==> src/rtl/flit_sink_pkg.sv <==
// flit_sink_pkg: shared constants for the flit receiver.
//   CNT_W  - width of the traffic/error counters
//   clog2  - ceiling log2 used to size pointers, levels and counters
`ifndef SIZE
`define SIZE 8
`endif

package flit_sink_pkg;

  localparam int CNT_W = 16;

  // clog2(1) = 0, clog2(2) = 1, clog2(4) = 2, clog2(5) = 3 ...
  function automatic int clog2(input int value);
    int result;
    int v;
    result = 0;
    v = value - 1;
    while (v > 0) begin
      result = result + 1;
      v = v >> 1;
    end
    return result;
  endfunction

endpackage

==> src/rtl/flit_fifo.sv <==
// flit_fifo: small synchronous FIFO with asynchronous reset.
// Ports:
//   clk, reset       - clock, async active-high reset (pointers/level only)
//   push, wdata      - write one word (caller guarantees not full)
//   pop, rdata       - rdata always shows the head word; pop advances it
//   full, empty      - derived from the occupancy register
//   level            - current occupancy, 0..DEPTH
`ifndef SIZE
`define SIZE 8
`endif

module flit_fifo
  import flit_sink_pkg::*;
#(
  parameter int DEPTH = 4,
  parameter int WIDTH = 8
) (
  input  logic               clk,
  input  logic               reset,
  input  logic               push,
  input  logic [WIDTH-1:0]   wdata,
  input  logic               pop,
  output logic [WIDTH-1:0]   rdata,
  output logic               full,
  output logic               empty,
  output logic [clog2(DEPTH):0] level
);

  localparam int AW = clog2(DEPTH);
  localparam int LW = AW + 1;

  logic [WIDTH-1:0] mem [DEPTH];
  logic [AW-1:0]    wr_ptr_reg;
  logic [AW-1:0]    rd_ptr_reg;
  logic [LW-1:0]    level_reg;

  // DEPTH is a power of two, so natural pointer overflow wraps modulo DEPTH.
  always_ff @(posedge clk or posedge reset) begin
    if (reset) begin
      wr_ptr_reg <= '0;
      rd_ptr_reg <= '0;
      level_reg  <= '0;
    end else begin
      if (push) wr_ptr_reg <= wr_ptr_reg + 1'b1;
      if (pop)  rd_ptr_reg <= rd_ptr_reg + 1'b1;
      case ({push, pop})
        2'b10:   level_reg <= level_reg + 1'b1;
        2'b01:   level_reg <= level_reg - 1'b1;
        default: level_reg <= level_reg;
      endcase
    end
  end

  // Storage needs no reset: contents are meaningless once the pointers clear.
  always_ff @(posedge clk) begin
    if (push) mem[wr_ptr_reg] <= wdata;
  end

  // Head word is read directly so a pop can consume it in the same cycle.
  assign rdata = mem[rd_ptr_reg];
  assign full  = (level_reg == LW'(DEPTH));
  assign empty = (level_reg == '0);
  assign level = level_reg;

endmodule

==> src/rtl/flit_sink.sv <==
// flit_sink: terminates a router tx port. Accepts flits over req/ack into a
// FIFO, drains them at one pop per DRAIN_PERIOD cycles and checks the drained
// payloads against an incrementing sequence.
// Ports:
//   clk, reset         - clock, async active-high reset
//   req, data, ack     - sender handshake; ack is a registered 1-cycle pulse
//   rcv_count          - flits drained (wraps)
//   err_count          - sequence mismatches (saturates)
//   last_data          - most recently drained payload
//   level              - FIFO occupancy
//   done               - sticky, rcv_count reached MAX_FLITS
//   overrun            - sticky, a flit drained after done
`ifndef SIZE
`define SIZE 8
`endif

module flit_sink
  import flit_sink_pkg::*;
#(
  parameter int MAX_FLITS    = 16,
  parameter int DEPTH        = 4,
  parameter int DRAIN_PERIOD = 1
) (
  input  logic                  clk,
  input  logic                  reset,
  input  logic                  req,
  output logic                  ack,
  input  logic [`SIZE-1:0]      data,
  output logic [CNT_W-1:0]      rcv_count,
  output logic [CNT_W-1:0]      err_count,
  output logic [`SIZE-1:0]      last_data,
  output logic [clog2(DEPTH):0] level,
  output logic                  done,
  output logic                  overrun
);

  localparam int DW = clog2(DRAIN_PERIOD) + 1;

  typedef enum logic {ST_IDLE, ST_ACK} state_t;

  state_t            state_reg, state_next;
  logic              accept;
  logic              pop;
  logic              fifo_full;
  logic              fifo_empty;
  logic [`SIZE-1:0]  fifo_rdata;
  logic [DW-1:0]     drain_cnt_reg;
  logic [`SIZE-1:0]  expected_reg;
  logic [CNT_W-1:0]  rcv_count_reg;
  logic [CNT_W-1:0]  rcv_count_next;
  logic [CNT_W-1:0]  err_count_reg;
  logic [`SIZE-1:0]  last_data_reg;
  logic              done_reg;
  logic              overrun_reg;

  flit_fifo #(
    .DEPTH (DEPTH),
    .WIDTH (`SIZE)
  ) u_fifo (
    .clk   (clk),
    .reset (reset),
    .push  (accept),
    .wdata (data),
    .pop   (pop),
    .rdata (fifo_rdata),
    .full  (fifo_full),
    .empty (fifo_empty),
    .level (level)
  );

  always_ff @(posedge clk or posedge reset) begin
    if (reset) state_reg <= ST_IDLE;
    else       state_reg <= state_next;
  end

  // Only IDLE can accept; the ACK cycle ignores req so a sender that has
  // not yet dropped req is not captured twice.
  always_comb begin
    state_next = state_reg;
    accept     = 1'b0;
    case (state_reg)
      ST_IDLE: begin
        if (req && !fifo_full) begin
          accept     = 1'b1;
          state_next = ST_ACK;
        end
      end
      ST_ACK:  state_next = ST_IDLE;
      default: state_next = ST_IDLE;
    endcase
  end

  assign ack = (state_reg == ST_ACK);

  // Free-running rate limiter; pops are only allowed at count 0.
  always_ff @(posedge clk or posedge reset) begin
    if (reset)                                   drain_cnt_reg <= '0;
    else if (drain_cnt_reg == DW'(DRAIN_PERIOD - 1)) drain_cnt_reg <= '0;
    else                                         drain_cnt_reg <= drain_cnt_reg + 1'b1;
  end

  assign pop            = (drain_cnt_reg == '0) && !fifo_empty;
  assign rcv_count_next = rcv_count_reg + 1'b1;

  // Checker resynchronises on every pop, so a single gap costs one error.
  always_ff @(posedge clk or posedge reset) begin
    if (reset) begin
      expected_reg  <= '0;
      rcv_count_reg <= '0;
      err_count_reg <= '0;
      last_data_reg <= '0;
      done_reg      <= 1'b0;
      overrun_reg   <= 1'b0;
    end else if (pop) begin
      last_data_reg <= fifo_rdata;
      rcv_count_reg <= rcv_count_next;
      expected_reg  <= fifo_rdata + 1'b1;
      if (fifo_rdata != expected_reg && err_count_reg != {CNT_W{1'b1}})
        err_count_reg <= err_count_reg + 1'b1;
      if (done_reg)
        overrun_reg <= 1'b1;
      if (rcv_count_next == CNT_W'(MAX_FLITS))
        done_reg <= 1'b1;
    end
  end

  assign rcv_count = rcv_count_reg;
  assign err_count = err_count_reg;
  assign last_data = last_data_reg;
  assign done      = done_reg;
  assign overrun   = overrun_reg;

endmodule

==> config.mk <==
export PLATFORM = ihp-sg13g2
export DESIGN_NAME = flit_sink
export DESIGN_NICKNAME = d
export VERILOG_FILES = /design/src/rtl/flit_sink_pkg.sv /design/src/rtl/flit_fifo.sv /design/src/rtl/flit_sink.sv
export SDC_FILE = /design/constraint.sdc
export NUM_CORES = 1
export LEC_CHECK = 0
export ABC_CLOCK_PERIOD_IN_PS = 1950
export BUFFER_PORTS_ARGS = -buffer_cell sg13g2_buf_2
export CAP_MARGIN = 20
export CORE_MARGIN = 22
export CORE_UTILIZATION = 57
export DETAILED_ROUTE_END_ITERATION = 6
export PLACE_DENSITY = 0.82
export SETUP_SLACK_MARGIN = 0.4
export SYNTH_ARGS = -nofsm -noshare
export SYNTH_HDL_FRONTEND = slang
export SYNTH_SLANG_ARGS = --single-unit
==> constraint.sdc <==
create_clock -name clk -period 1.95 [get_ports clk]
set_input_delay 0.2925 -clock clk [delete_from_list [all_inputs] [get_ports clk]]
set_output_delay 0.2925 -clock clk [all_outputs]
set_load 0.02 [all_outputs]
Word-level counts from Yosys, hierarchy flattened. Memories as Yosys holds them, arrays and structs flattened. Cells that the tools add are included. W data, S select, Z words.

Bits in registers: 59. Bits in writable memories: 32. Input port bits: 11. Output and inout bits: 46. Logic and storage cells: 45. Memories kept: 1.

Add/subtract/negate cells: 8. Equal/unequal tests: 6. Mux-type cells: 7. Bitwise gates (word level): 2. Reductions and logical operators: 10.

Memory list: u_fifo.mem (words 4, bits a word 8, read ports 1, clocked after Yosys merged registers in 0, write ports 1, RTL line flit_fifo.sv:32) `logic [WIDTH-1:0] mem [DEPTH];`.

Operators with widths (number): $add A16 B1 Y16 const B (2); $eq A16 B5 Y1 const B (1); $ne A16 B16 Y1 const B (1); $add A8 B1 Y8 const B (1); $ne A8 B8 Y1 (1); $pmux W3 S2 (1); $reduce_and A2 Y1 (3); $mux W1 (5); $add A2 B1 Y2 const B (2); $add A3 B1 Y3 const B (1); $eq A3 B3 Y1 const B (1); $logic_and A1 B1 Y1 (3); $logic_not A3 Y1 (1); $sub A3 B1 Y3 const B (1); $eq A2 B1 Y1 const B (1); $eq A2 B2 Y1 const B (1); $logic_not A1 Y1 (2); $not A1 Y1 (2); $pmux W1 S2 (1); $reduce_bool A2 Y1 (1); $add A1 B1 Y1 const B (1).

Longest topological paths before layout. Gate-level depths: netlist of the first run.

Depth in word-level cells: 7. Mapped depth: 8.

Hierarchy. From an unflattened synthesis of the first run, not the netlist that was laid out.

Cells, all modules: 310. Area total of the unflattened synthesis: 7382.8 um^2.

By module, submodules not included: flit_sink (instances 1, cells an instance 200, area an instance 4211.2 um^2, sequential area each 2498.4 um^2); flit_fifo (instances 1, cells an instance 110, area an instance 3171.5 um^2, sequential area each 1910.6 um^2).

Worst setup path before layout of the first run. No wires, ideal clock.

Path type: flip-flop to flip-flop. Start point: register u_fifo.rd_ptr_reg[0]. End point: register err_count_reg[1] (netlist: err_count[1]). Library setup time: 0.130 ns. Arrival time: 1.188 ns. Data required time: 1.820 ns. Path slack: 0.632 ns. Stages on the path, launching flop included: 9. Period minus slack after synthesis: 1.318 ns. Cell sequence: dfrbpq_1 -> buf_16 -> mux4_1 -> xnor2_1 -> nand4_1 -> nor2_2 -> buf_8 -> nor4_1 -> xor2_1.

Cells in the longest elaborated chain, start to end: 4.

Ends and longest elaborated chain: start: declaration (RTL line flit_fifo.sv:34) `logic [AW-1:0] rd_ptr_reg;`; start signal: assignment (RTL line flit_fifo.sv:45) `if (pop) rd_ptr_reg <= rd_ptr_reg + 1'b1;`; $mem_v2 Z4 W8; $ne A8 B8 Y1 (RTL line flit_sink.sv:118) `if (fifo_rdata != expected_reg && err_count_reg != {CNT_W{1'b1}})`; $logic_and A1 B1 Y1 (RTL line flit_sink.sv:118); $reduce_and A2 Y1 (no source line); end signal: assignment (RTL line flit_sink.sv:119) `err_count_reg <= err_count_reg + 1'b1;`; end: declaration (RTL line flit_sink.sv:51) `logic [CNT_W-1:0] err_count_reg;`.

No other way between the ends. A chain may end at the register's enable or synchronous reset.

Worst setup path in the final report of the first run.
Start point: register u_fifo.rd_ptr_reg[0]. End point: register err_count_reg[3] (netlist: err_count[3]).

Same word-level chain as after synthesis.

==> qor.yml, run 1 <==
flow_run:
  cap_violations: 0
synth:
  yosysUniqueCellTypes: 32
  postSynthRegisterBits: 90
  avgSynthCellArea_um2: 22.9
  synth_sequential_area_ratio_pct: 59.4
  synthCells: 324
  netlist_area_um2: 7420
  synthesis.yosys.warnings: 1
worst_setup_path:
  crit_chain: "buf_8, mux4_1, xnor2_1, nand4_1, nor2_2, buf_2, nor3_1, xor2_1"
  critical_path.n_buffers_inverters: 2
  critPathCaptureType: "flip-flop"
  cp_top_family: "simple AND/OR/NAND/NOR gates"
  worstPathMaxFanout: 8
  critPathArrivalTime_ns: 1.71
  startpoint_to_endpoint_class_of_the_critical_path: "flip-flop to flip-flop"
  crit_path_launch_type: "flip-flop"
  cpPeakStageDelay_ns: 0.27
  cp.required_ns: 2.16
  master_of_the_slowest_instance_on_the_critical_path: "sg13g2_mux4_1"
grt:
  grt_first_pass_wirelength_mm: 18.1
  gr-total-overflow: 0
  grt_util_all_layers_pct: 6.51
  grt_max_degree: 17
  grt_antenna_before_repair: 0
  grt_pass1_vias: 2749
place:
  portBuffers: 56
  finalWeightedCongestion: 0.479
  hpwl_mm: 8.65
clock_network:
  clock_tree.root_cell: "sg13g2_buf_4"
  clk_latency_ns: 0.34
  cts_inserted_buffers: 17
  cts.sinks: 90
  cts.reportedPaths.clkPinSlew_ns: 0.04
  clock_tree_from_tritoncts: "built"
  hold_bufs_at_cts: 0
  worst_case_clock_buffer_depth: 2
  cts-htree-levels: 4
timing:
  final-hold-violation-count: 0
  fin_worst_skew_ns: 0.00668
  post-route-min-period_ns: 1.50
  worst_slew_margin_rel_pct: 83.6
  final_period_utilization_pct: 76.7
  finalSetupViolCount: 0
  timing.setup.tns_ns: 0
  worst-slew-pin-transition_ns: 0.412
  pins_over_their_fanout_limit: 1
  unrepaired_setup_endpoints_after_global_routing: "false"
  max_freq_mhz: 668
  finalMaxSlewViolations: 0
final_layout:
  multi_input_area_um2: 2820
  layout_common_cells: "sg13g2_dfrbpq_1 (89), sg13g2_buf_2 (61), sg13g2_mux2_1 (38)"
  fillerInstances: 577
  final_common_cell: "sg13g2_dfrbpq_1"
  nets: 465
  seq_area_um2: 4410
  insertedDiodeCount: 0
  layout-drive-gt1-share_pct: 19.2
  area.growth.synth_to_final_pct: 17.6
  largest_reg_flops: 32
floorplan:
  floorplan.initialDensity_pct: 57.5
  rows: 30
  die-width_um: 158
  ioPinCount: 57
  chipHeight_um: 158
  die_area_um2: 25000
  tapcell.inserted: 0
  floorplan.core_area_um2: 12900
worst_hold_path:
  class_of_the_tightest_hold_or_removal_check: "primary input to flip-flop"
run_status:
  status: "complete, but fails checks"
  violations_in_the_final_reports: "fanout limit"
routing:
  routed_via_density: 5.90
  dr_wl_metal3_mm: 5.11
  drt-total-wl_mm: 11.5
  route.antenna.remaining_nets: 0
  vias: 2700
  first_pass_iters: 4
  wl_metal2_mm: 6.11
  first_iter_violations: 105
  metal4RoutedLength_um: 265
  drt-wirelength-per-cell_um: 25.1
  remaining_drc_errors: 0
power_and_ir_drop:
  worst_ir_drop_vdd_uv: 4440
  p_leak_nw: 320
  pwr_density_cell_nw_per_um2: 737
  total_power_mw: 6.43
-- power by group --
group | switching [mW] | internal [mW] | total [mW]
registers | 0.317 | 3.41 | 3.73
clock network | 0.446 | 0.628 | 1.07
logic | 0.727 | 0.901 | 1.63
total | 1.49 | 4.94 | 6.43
-- synthesized netlist by cell type, drive strengths merged --
library cell	n	area share, %
and3	1	0.17
xnor2	30	5.9
a21o	3	0.51
nand2b	4	0.49
nand2	26	2.5
nand3	13	1.6
o21ai	10	1.2
and4	1	0.20
nor3	14	2.0
buf	11	1.9
tiehi	1	0.098
mux4	8	4.1
or4	1	0.20
and2	3	0.37
mux2	39	9.6
nand4	10	1.5
or2	2	0.24
xor2	19	3.7
nand3b	1	0.17
nor2b	3	0.37
nor4	9	1.3
inv	10	0.73
dfrbpq	90	59
nor2	12	1.3
a21oi	3	0.37
-- cell type report --
type | instances | share of cell area, %
clock inverters | 6 | 0.374
clock buffers | 17 | 4.49
inverters | 10 | 0.624
flip-flops and latches | 90 | 50.6
repair buffers | 91 | 9.02
multi-input cells | 212 | 32.3
tie cells | 32 | 2.66
-- routing by layer --
layer	vias up	share of wire, %	GRT usage, %
Metal1	1440	-	-
Metal2	1205	53	16.8
Metal3	55	45	10.1
Metal4	0	2.3	0
Metal5	-	0	0
-- stage by stage --
stage / hold slack [ns] / util [%] / std cells / area (µm²) / worst slack (ns)
global route: 0.141 / 67.6 / 458 / 8730 / 0.371
CTS: 0.154 / 67.0 / 448 / 8640 / 0.420
detailed placement: 0.274 / 63.4 / 423 / 8180 / 0.258
global placement: 0.271 / 63.4 / 423 / 8180 / 0.320
finish: 0.168 / 67.6 / 458 / 8730 / 0.454
floorplan: 0.272 / - / 355 / 7640 / 0.433
-- worst paths after layout --
kind                                                       start                          endpoint  slack, ns  cells past startpoint
worst max register to register  u_fifo.rd_ptr_reg[0]$_DFFE_PP0P_          err_count[3]$_DFFE_PP0P_       0.45                      8
min in group asynchronous                                  reset               overrun$_DFFE_PP0P_       0.26                      2
worst max-delay path            u_fifo.rd_ptr_reg[0]$_DFFE_PP0P_          err_count[3]$_DFFE_PP0P_       0.45                      8
worst min-delay path                                     data[3]        u_fifo.mem[3][3]$_DFFE_PP_       0.17                      2
worst min register to register  u_fifo.rd_ptr_reg[1]$_DFFE_PP0P_  u_fifo.rd_ptr_reg[1]$_DFFE_PP0P_       0.28                      1
max in group asynchronous                                  reset       expected_reg[2]$_DFFE_PP0P_       1.16                      4
-- what timing repair did --
action                                  4_1_cts  5_1_grt
pin swaps                                     0        4
gates cloned                                  0        0
setup buffers                                 2       10
endpoints found under the setup margin       13       14
gates resized for setup                       3        2
-- kinds of logic (layout without fill, tap and decap cells) --
kind of cell	after synthesis	count (layout)	synth area share [%]
other	1	32	0.0978
buffers and inverters	21	124	2.67
DFF	90	90	59.4
xor gates and xnor gates	49	49	9.59
and+or+nand+nor	100	100	12.4
muxes	47	47	13.7
AOI/OAI and AO/OA	16	16	2.10
Power figures use the tool's default switching activity.
==> inputs of run 2 (changes only) <==
--- a/config.mk
+++ b/config.mk
@@ -5,7 +5,7 @@
 export SDC_FILE = /design/constraint.sdc
 export NUM_CORES = 1
 export LEC_CHECK = 0
-export ABC_CLOCK_PERIOD_IN_PS = 1950
+export ABC_CLOCK_PERIOD_IN_PS = 1500
 export BUFFER_PORTS_ARGS = -buffer_cell sg13g2_buf_2
 export CAP_MARGIN = 20
 export CORE_MARGIN = 22
==> constraint.sdc (replaced) <==
create_clock -name clk -period 1.5 [get_ports clk]
set_input_delay 0.225 -clock clk [delete_from_list [all_inputs] [get_ports clk]]
set_output_delay 0.225 -clock clk [all_outputs]
set_load 0.02 [all_outputs]
==> qor.yml, run 2 (synthesis results as in run 1) <==
run_status:
  status: "complete, but fails checks"
  violations_in_the_final_reports: "fanout limit"
worst_setup_path:
  cp.required_ns: 1.72
  critical_path.n_buffers_inverters: 3
  crit_path_launch_type: "flip-flop"
  rrSetupSlack_ns: 0.11
  crit_chain: "buf_2, mux4_1, xnor2_1, nand4_1, nor2_2, buf_8, buf_8, nor4_2, xor2_1"
  critPathCaptureType: "flip-flop"
  cp_top_family: "simple AND/OR/NAND/NOR gates"
  master_of_the_slowest_instance_on_the_critical_path: "sg13g2_mux4_1"
  worstPathMaxFanout: 5
  startpoint_to_endpoint_class_of_the_critical_path: "flip-flop to flip-flop"
  critPathArrivalTime_ns: 1.61
  cpPeakStageDelay_ns: 0.24
  path_common_cell: "sg13g2_buf_8"
place:
  finalWeightedCongestion: 0.477
  portBuffers: 56
  hpwl_mm: 9.03
  pre_cts_ws_ns: 0.0199
  placedCellCount: 439
timing:
  post-route-min-period_ns: 1.39
  pins_over_their_fanout_limit: 1
  unrepaired_setup_endpoints_after_global_routing: "true"
  finalMaxSlewViolations: 0
  worst-slew-pin-transition_ns: 0.226
  finalSetupViolCount: 0
  final-hold-violation-count: 0
  timing.setup.tns_ns: 0
  worst_slew_margin_rel_pct: 91.0
  layout_setup_ws_ns: 0.110
  final_period_utilization_pct: 92.7
  fin_worst_skew_ns: 0.00501
  max_freq_mhz: 719
routing:
  remaining_drc_errors: 0
  drt-total-wl_mm: 13.6
  metal4RoutedLength_um: 325
  vias: 3008
  dr_wl_metal3_mm: 5.29
  route.antenna.remaining_nets: 0
  first_pass_iters: 4
  first_iter_violations: 203
  wl_metal2_mm: 7.93
  routed_via_density: 5.85
  drt-wirelength-per-cell_um: 26.4
clock_network:
  clk_latency_ns: 0.34
  cts.reportedPaths.clkPinSlew_ns: 0.04
  hold_bufs_at_cts: 0
  cts-htree-levels: 4
  clock_tree.root_cell: "sg13g2_buf_4"
  worst_case_clock_buffer_depth: 2
  cts_inserted_buffers: 17
  cts.sinks: 90
  clock_tree_from_tritoncts: "built"
grt:
  grt_util_all_layers_pct: 6.82
  grt_max_degree: 17
  grt_first_pass_wirelength_mm: 18.9
  grt_pass1_vias: 2941
  grt_antenna_before_repair: 0
  gr-total-overflow: 0
flow_run:
  cap_violations: 0
floorplan:
  floorplan.initialDensity_pct: 57.5
  rows: 30
  chipHeight_um: 158
  ioPinCount: 57
  floorplan.core_area_um2: 12900
  die-width_um: 158
  die_area_um2: 25000
  tapcell.inserted: 0
final_layout:
  largest_reg_flops: 32
  layout_common_cells: "sg13g2_dfrbpq_1 (78), sg13g2_buf_2 (71), sg13g2_buf_1 (64)"
  area.growth.synth_to_final_pct: 27.9
  final_standard_cell_count_with_taps_included_and_fillers_excluded: 514
  final_common_cell: "sg13g2_dfrbpq_1"
  insertedDiodeCount: 0
  layout-drive-gt1-share_pct: 27.8
  nets: 514
power_and_ir_drop:
  pwr_density_cell_nw_per_um2: 925
  p_leak_nw: 288
  worst_ir_drop_vdd_uv: 9400
  total_power_mw: 8.78
worst_hold_path:
  class_of_the_tightest_hold_or_removal_check: "primary input to flip-flop"
run 2: cell count changes in the layout (fill, tap and decap cells not counted), sizes merged:
cell	delta
buf	+56
run 2: repair_timing:
action,in CTS,in global routing
endpoints found under the setup margin,60,43
pin swaps,11,21
setup buffers,12,33
resized for setup,14,30
run 2: layout make-up:
type,count,area [µm²]
clock buffer,24,443
clock inverter,6,32.7
fill,515,3410
inverter,10,58.1
multi-input combinational,212,2950
sequential,90,4430
tie,32,232
timing repair buffer,140,1340
run 2: power breakdown:
group,internal (mW),switching [mW]
Combinational,1.37,1.04
Sequential,4.46,0.424
Clock,0.870,0.624
run 2: path summary, 6_finish.rpt:
path / startpoint / endpoint / cells past startpoint
max in group asynchronous: reset / rcv_count[11]$_DFFE_PP0P_ / 4
worst max register to register: u_fifo.rd_ptr_reg[0]$_DFFE_PP0P_ / err_count[1]$_DFFE_PP0P_ / 9
worst min-delay path: data[1] / u_fifo.mem[3][1]$_DFFE_PP_ / 2
worst max-delay path: u_fifo.rd_ptr_reg[0]$_DFFE_PP0P_ / err_count[1]$_DFFE_PP0P_ / 9
worst min register to register: last_data[4]$_DFFE_PP0P_ / last_data[4]$_DFFE_PP0P_ / 2
min in group asynchronous: reset / rcv_count[0]$_DFFE_PP0P_ / 2
run 2: layer usage:
layer / vias up / share of wire [%] / global-route usage, %
Metal5: - / 0.14 / 0
Metal4: 2 / 2.4 / 0.0376
Metal3: 73 / 39 / 10.0
Metal2: 1384 / 58 / 18.2
Metal1: 1549 / - / -
run 2: per-stage QoR:
step	cell area [µm²]	hold WS (ns)	utilization, %
6_report	9490	0.0935	73.6
4_1_cts	9020	0.0880	69.9
5_1_grt	9490	0.0721	73.6
3_5_place_dp	8390	0.280	65.0
2_1_floorplan	7690	0.272	-
3_3_place_gp	8390	0.272	65.0
==> inputs of run 3 (changes only) <==
--- a/config.mk
+++ b/config.mk
@@ -5,13 +5,14 @@
 export SDC_FILE = /design/constraint.sdc
 export NUM_CORES = 1
 export LEC_CHECK = 0
+export ABC_AREA = 1
 export ABC_CLOCK_PERIOD_IN_PS = 1500
 export BUFFER_PORTS_ARGS = -buffer_cell sg13g2_buf_2
 export CAP_MARGIN = 20
 export CORE_MARGIN = 22
-export CORE_UTILIZATION = 57
+export CORE_UTILIZATION = 50
 export DETAILED_ROUTE_END_ITERATION = 6
-export PLACE_DENSITY = 0.82
+export PLACE_DENSITY = 0.72
 export SETUP_SLACK_MARGIN = 0.4
 export SYNTH_ARGS = -nofsm -noshare
 export SYNTH_HDL_FRONTEND = slang
==> qor.yml, run 3 <==
final_layout:
  multi_input_area_um2: 3200
  largest_reg_flops: 32
  fillerInstances: 800
  nets: 689
  seq_area_um2: 4430
  final_standard_cell_count_with_taps_included_and_fillers_excluded: 691
  layout-drive-gt1-share_pct: 27.2
  insertedDiodeCount: 0
  layout_common_cells: "sg13g2_dfrbpq_1 (77), sg13g2_nand2_1 (76), sg13g2_buf_1 (75), sg13g2_buf_2 (75), sg13g2_inv_1 (51)"
  area.growth.synth_to_final_pct: 27.1
  final_common_cell: "sg13g2_dfrbpq_1"
power_and_ir_drop:
  power.internal_mw: 6.45
  power.combinational.fraction_pct: 29.1
  worst_ir_drop_vdd_uv: 10000
  p_leak_nw: 409
  share_clk_of_total_power_pct: 17.0
  power_switching_mw: 2.43
  pwr_density_cell_nw_per_um2: 876
  pwr-share-seq_pct: 53.9
  power.switching_fraction_pct: 27.4
worst_setup_path:
  worstPathMaxFanout: 2
  critPathArrivalTime_ns: 1.77
  startpoint_to_endpoint_class_of_the_critical_path: "flip-flop to flip-flop"
  rrSetupSlack_ns: -0.05
  cp.required_ns: 1.72
  timing.reg2reg.worst_path_depth: 15
  crit_path_launch_type: "flip-flop"
  critPathCaptureType: "flip-flop"
timing:
  finalSetupViolCount: 2
  worst_slew_margin_rel_pct: 90.6
  final_period_utilization_pct: 103
  max_freq_mhz: 644
  worst-slew-pin-transition_ns: 0.236
  post-route-min-period_ns: 1.55
  unrepaired_setup_endpoints_after_global_routing: "true"
  timing.setup.tns_ns: -0.0858
  fin_worst_skew_ns: 0.00526
  final-hold-violation-count: 0
  finalMaxSlewViolations: 0
  layout_setup_ws_ns: -0.0521
  pins_over_their_fanout_limit: 1
routing:
  vias: 3658
  routed_via_density: 5.29
  first_iter_violations: 107
  first_pass_iters: 4
  drt-total-wl_mm: 14.3
  route.antenna.remaining_nets: 0
  remaining_drc_errors: 0
  drt-wirelength-per-cell_um: 20.7
synth:
  yosysUniqueCellTypes: 28
  synthCells: 492
  synth_top_cell_area_share_pct: 55.3
  dominantRegCellSynth: "sg13g2_dfrbpq_1"
  postSynthRegisterBits: 90
  synthesis.yosys.warnings: 1
  synth_top_area_cell: "sg13g2_dfrbpq_1"
  ys_top_cells_by_count: "sg13g2_nand2_1 (95), sg13g2_dfrbpq_1 (90), sg13g2_inv_1 (52)"
  synth_sequential_area_ratio_pct: 55.3
  avgSynthCellArea_um2: 16.2
  synth_area_leaders: "sg13g2_dfrbpq_1 (55%), sg13g2_nand2_1 (8.7%), sg13g2_o21ai_1 (5.3%)"
  netlist_area_um2: 7970
  yosysMostFrequentCell: "sg13g2_nand2_1"
grt:
  grt_pass1_vias: 3756
  gr-total-overflow: 0
  grt_first_pass_wirelength_mm: 22.7
  grt_antenna_before_repair: 0
  grt_util_all_layers_pct: 6.74
  grt_max_degree: 17
floorplan:
  chipHeight_um: 170
  floorplan.initialDensity_pct: 50.8
  tapcell.inserted: 0
  rows: 33
  floorplan.core_area_um2: 15700
  die-width_um: 170
  die_area_um2: 29000
  ioPinCount: 57
clock_network:
  clock_tree_from_tritoncts: "built"
  cts.sinks: 90
  cts_inserted_buffers: 17
  hold_bufs_at_cts: 0
  cts.reportedPaths.clkPinSlew_ns: 0.04
  cts-htree-levels: 4
  worst_case_clock_buffer_depth: 2
  clk_latency_ns: 0.33
  clock_tree.root_cell: "sg13g2_buf_4"
place:
  placedCellCount: 623
  portBuffers: 56
  finalWeightedCongestion: 0.500
  hpwl_mm: 10.7
run_status:
  status: "complete, but fails checks"
  violations_in_the_final_reports: "fanout limit, setup timing"
worst_hold_path:
  worst_hold_path.num_cells: 3
  class_of_the_tightest_hold_or_removal_check: "primary input to flip-flop"
flow_run:
  cap_violations: 0
run 3: cell count changes after synthesis, moves of 8 or more:
cell and delta:
sg13g2_xor2_1 -10, sg13g2_nand2_2 +22, sg13g2_mux2_1 -35, sg13g2_nor2_1 +26, sg13g2_a21oi_1 +22, sg13g2_o21ai_1 +37
sg13g2_mux4_1 -8, sg13g2_inv_1 +42, sg13g2_nand2_1 +69, sg13g2_nor4_1 -8, sg13g2_nand3_1 +22
run 3: final timing paths:
path	endpoint	start
worst min-delay path	u_fifo.mem[1][1]$_DFFE_PP_	data[1]
max in group asynchronous	err_count[14]$_DFFE_PP0P_	reset
worst min register to register	u_fifo.wr_ptr_reg[0]$_DFFE_PP0P_	u_fifo.wr_ptr_reg[0]$_DFFE_PP0P_
worst max-delay path	err_count[10]$_DFFE_PP0P_	err_count[0]$_DFFE_PP0P_
min in group asynchronous	rcv_count[12]$_DFFE_PP0P_	reset
worst max register to register	err_count[10]$_DFFE_PP0P_	err_count[0]$_DFFE_PP0P_
run 3: metrics by stage:
stage                     setup WS (ns)  hold slack (ns)  power [mW]  utilization [%]  cell area [µm²]
after global routing             -0.212            0.115        9.36             64.6            10100
after CTS                        0.0119            0.112        8.83             62.8             9850
after global placement        -0.000308            0.272        7.06             57.9             9090
after floorplan                 -0.0795            0.260        6.44                -             8340
final                           -0.0521            0.120        8.88             64.6            10100
after detailed placement        -0.0753            0.273        7.16             57.9             9090
run 3: area by class of cell:
type                       instances  share of cell area (%)
clock buffer                      26                    4.51
clock inverter                     6                   0.322
inverter                          53                    3.13
multi-input combinational        328                    31.6
sequential                        90                    43.7
tie                               32                    2.29
timing repair buffer             156                    14.4
run 3: logic make-up (layout without fill, tap and decap cells):
kind of cell,Yosys count,in the layout,share of synthesized area [%]
flops,90,90,55.3
mux,3,3,0.683
compound gates,78,78,9.13
buf+inv,73,241,6.17
other cells,1,32,0.0911
xor+xnor,37,37,6.74
simple gates,210,210,21.9
run 3: layer usage:
metal / wire [µm] / up-vias / global-route usage (%)
Metal5: 17 / - / 0
Metal1: - / 2002 / -
Metal2: 7990 / 1611 / 17.3
Metal4: 236 / 2 / 0.221
Metal3: 6060 / 43 / 10.3
run 3: power by group through the flow:
| stage | Clock (mW) | Combinational (mW) | Sequential, mW |
|---|---|---|---|
| 2_1_floorplan | 0 | 1.54 | 4.90 |
| 3_3_place_gp | 0 | 2.26 | 4.80 |
| 3_5_place_dp | 0 | 2.33 | 4.83 |
| 4_1_cts | 1.54 | 2.50 | 4.79 |
| 5_1_grt | 1.62 | 2.87 | 4.86 |
| 6_report | 1.51 | 2.59 | 4.79 |
run 3: worst max-delay path, stage by stage (launching register included):
cell and delay [ns]:
sg13g2_dfrbpq_2 0.19, sg13g2_nand2_2 0.06, sg13g2_nor3_2 0.09, sg13g2_nand4_1 0.17, sg13g2_nor3_2 0.15, sg13g2_buf_1 0.11, sg13g2_buf_1 0.07, sg13g2_buf_2 0.07
sg13g2_buf_2 0.07, sg13g2_buf_2 0.07, sg13g2_buf_8 0.07, sg13g2_buf_8 0.06, sg13g2_nand2_2 0.04, sg13g2_xnor2_1 0.09, sg13g2_nand3_1 0.08, sg13g2_nand2_1 0.04
run 3: what timing repair did:
action / CTS / global route
setup buffers: 21 / 15
resized for setup: 22 / 42
pin swaps: 11 / 23
setup endpoints to repair: 63 / 64
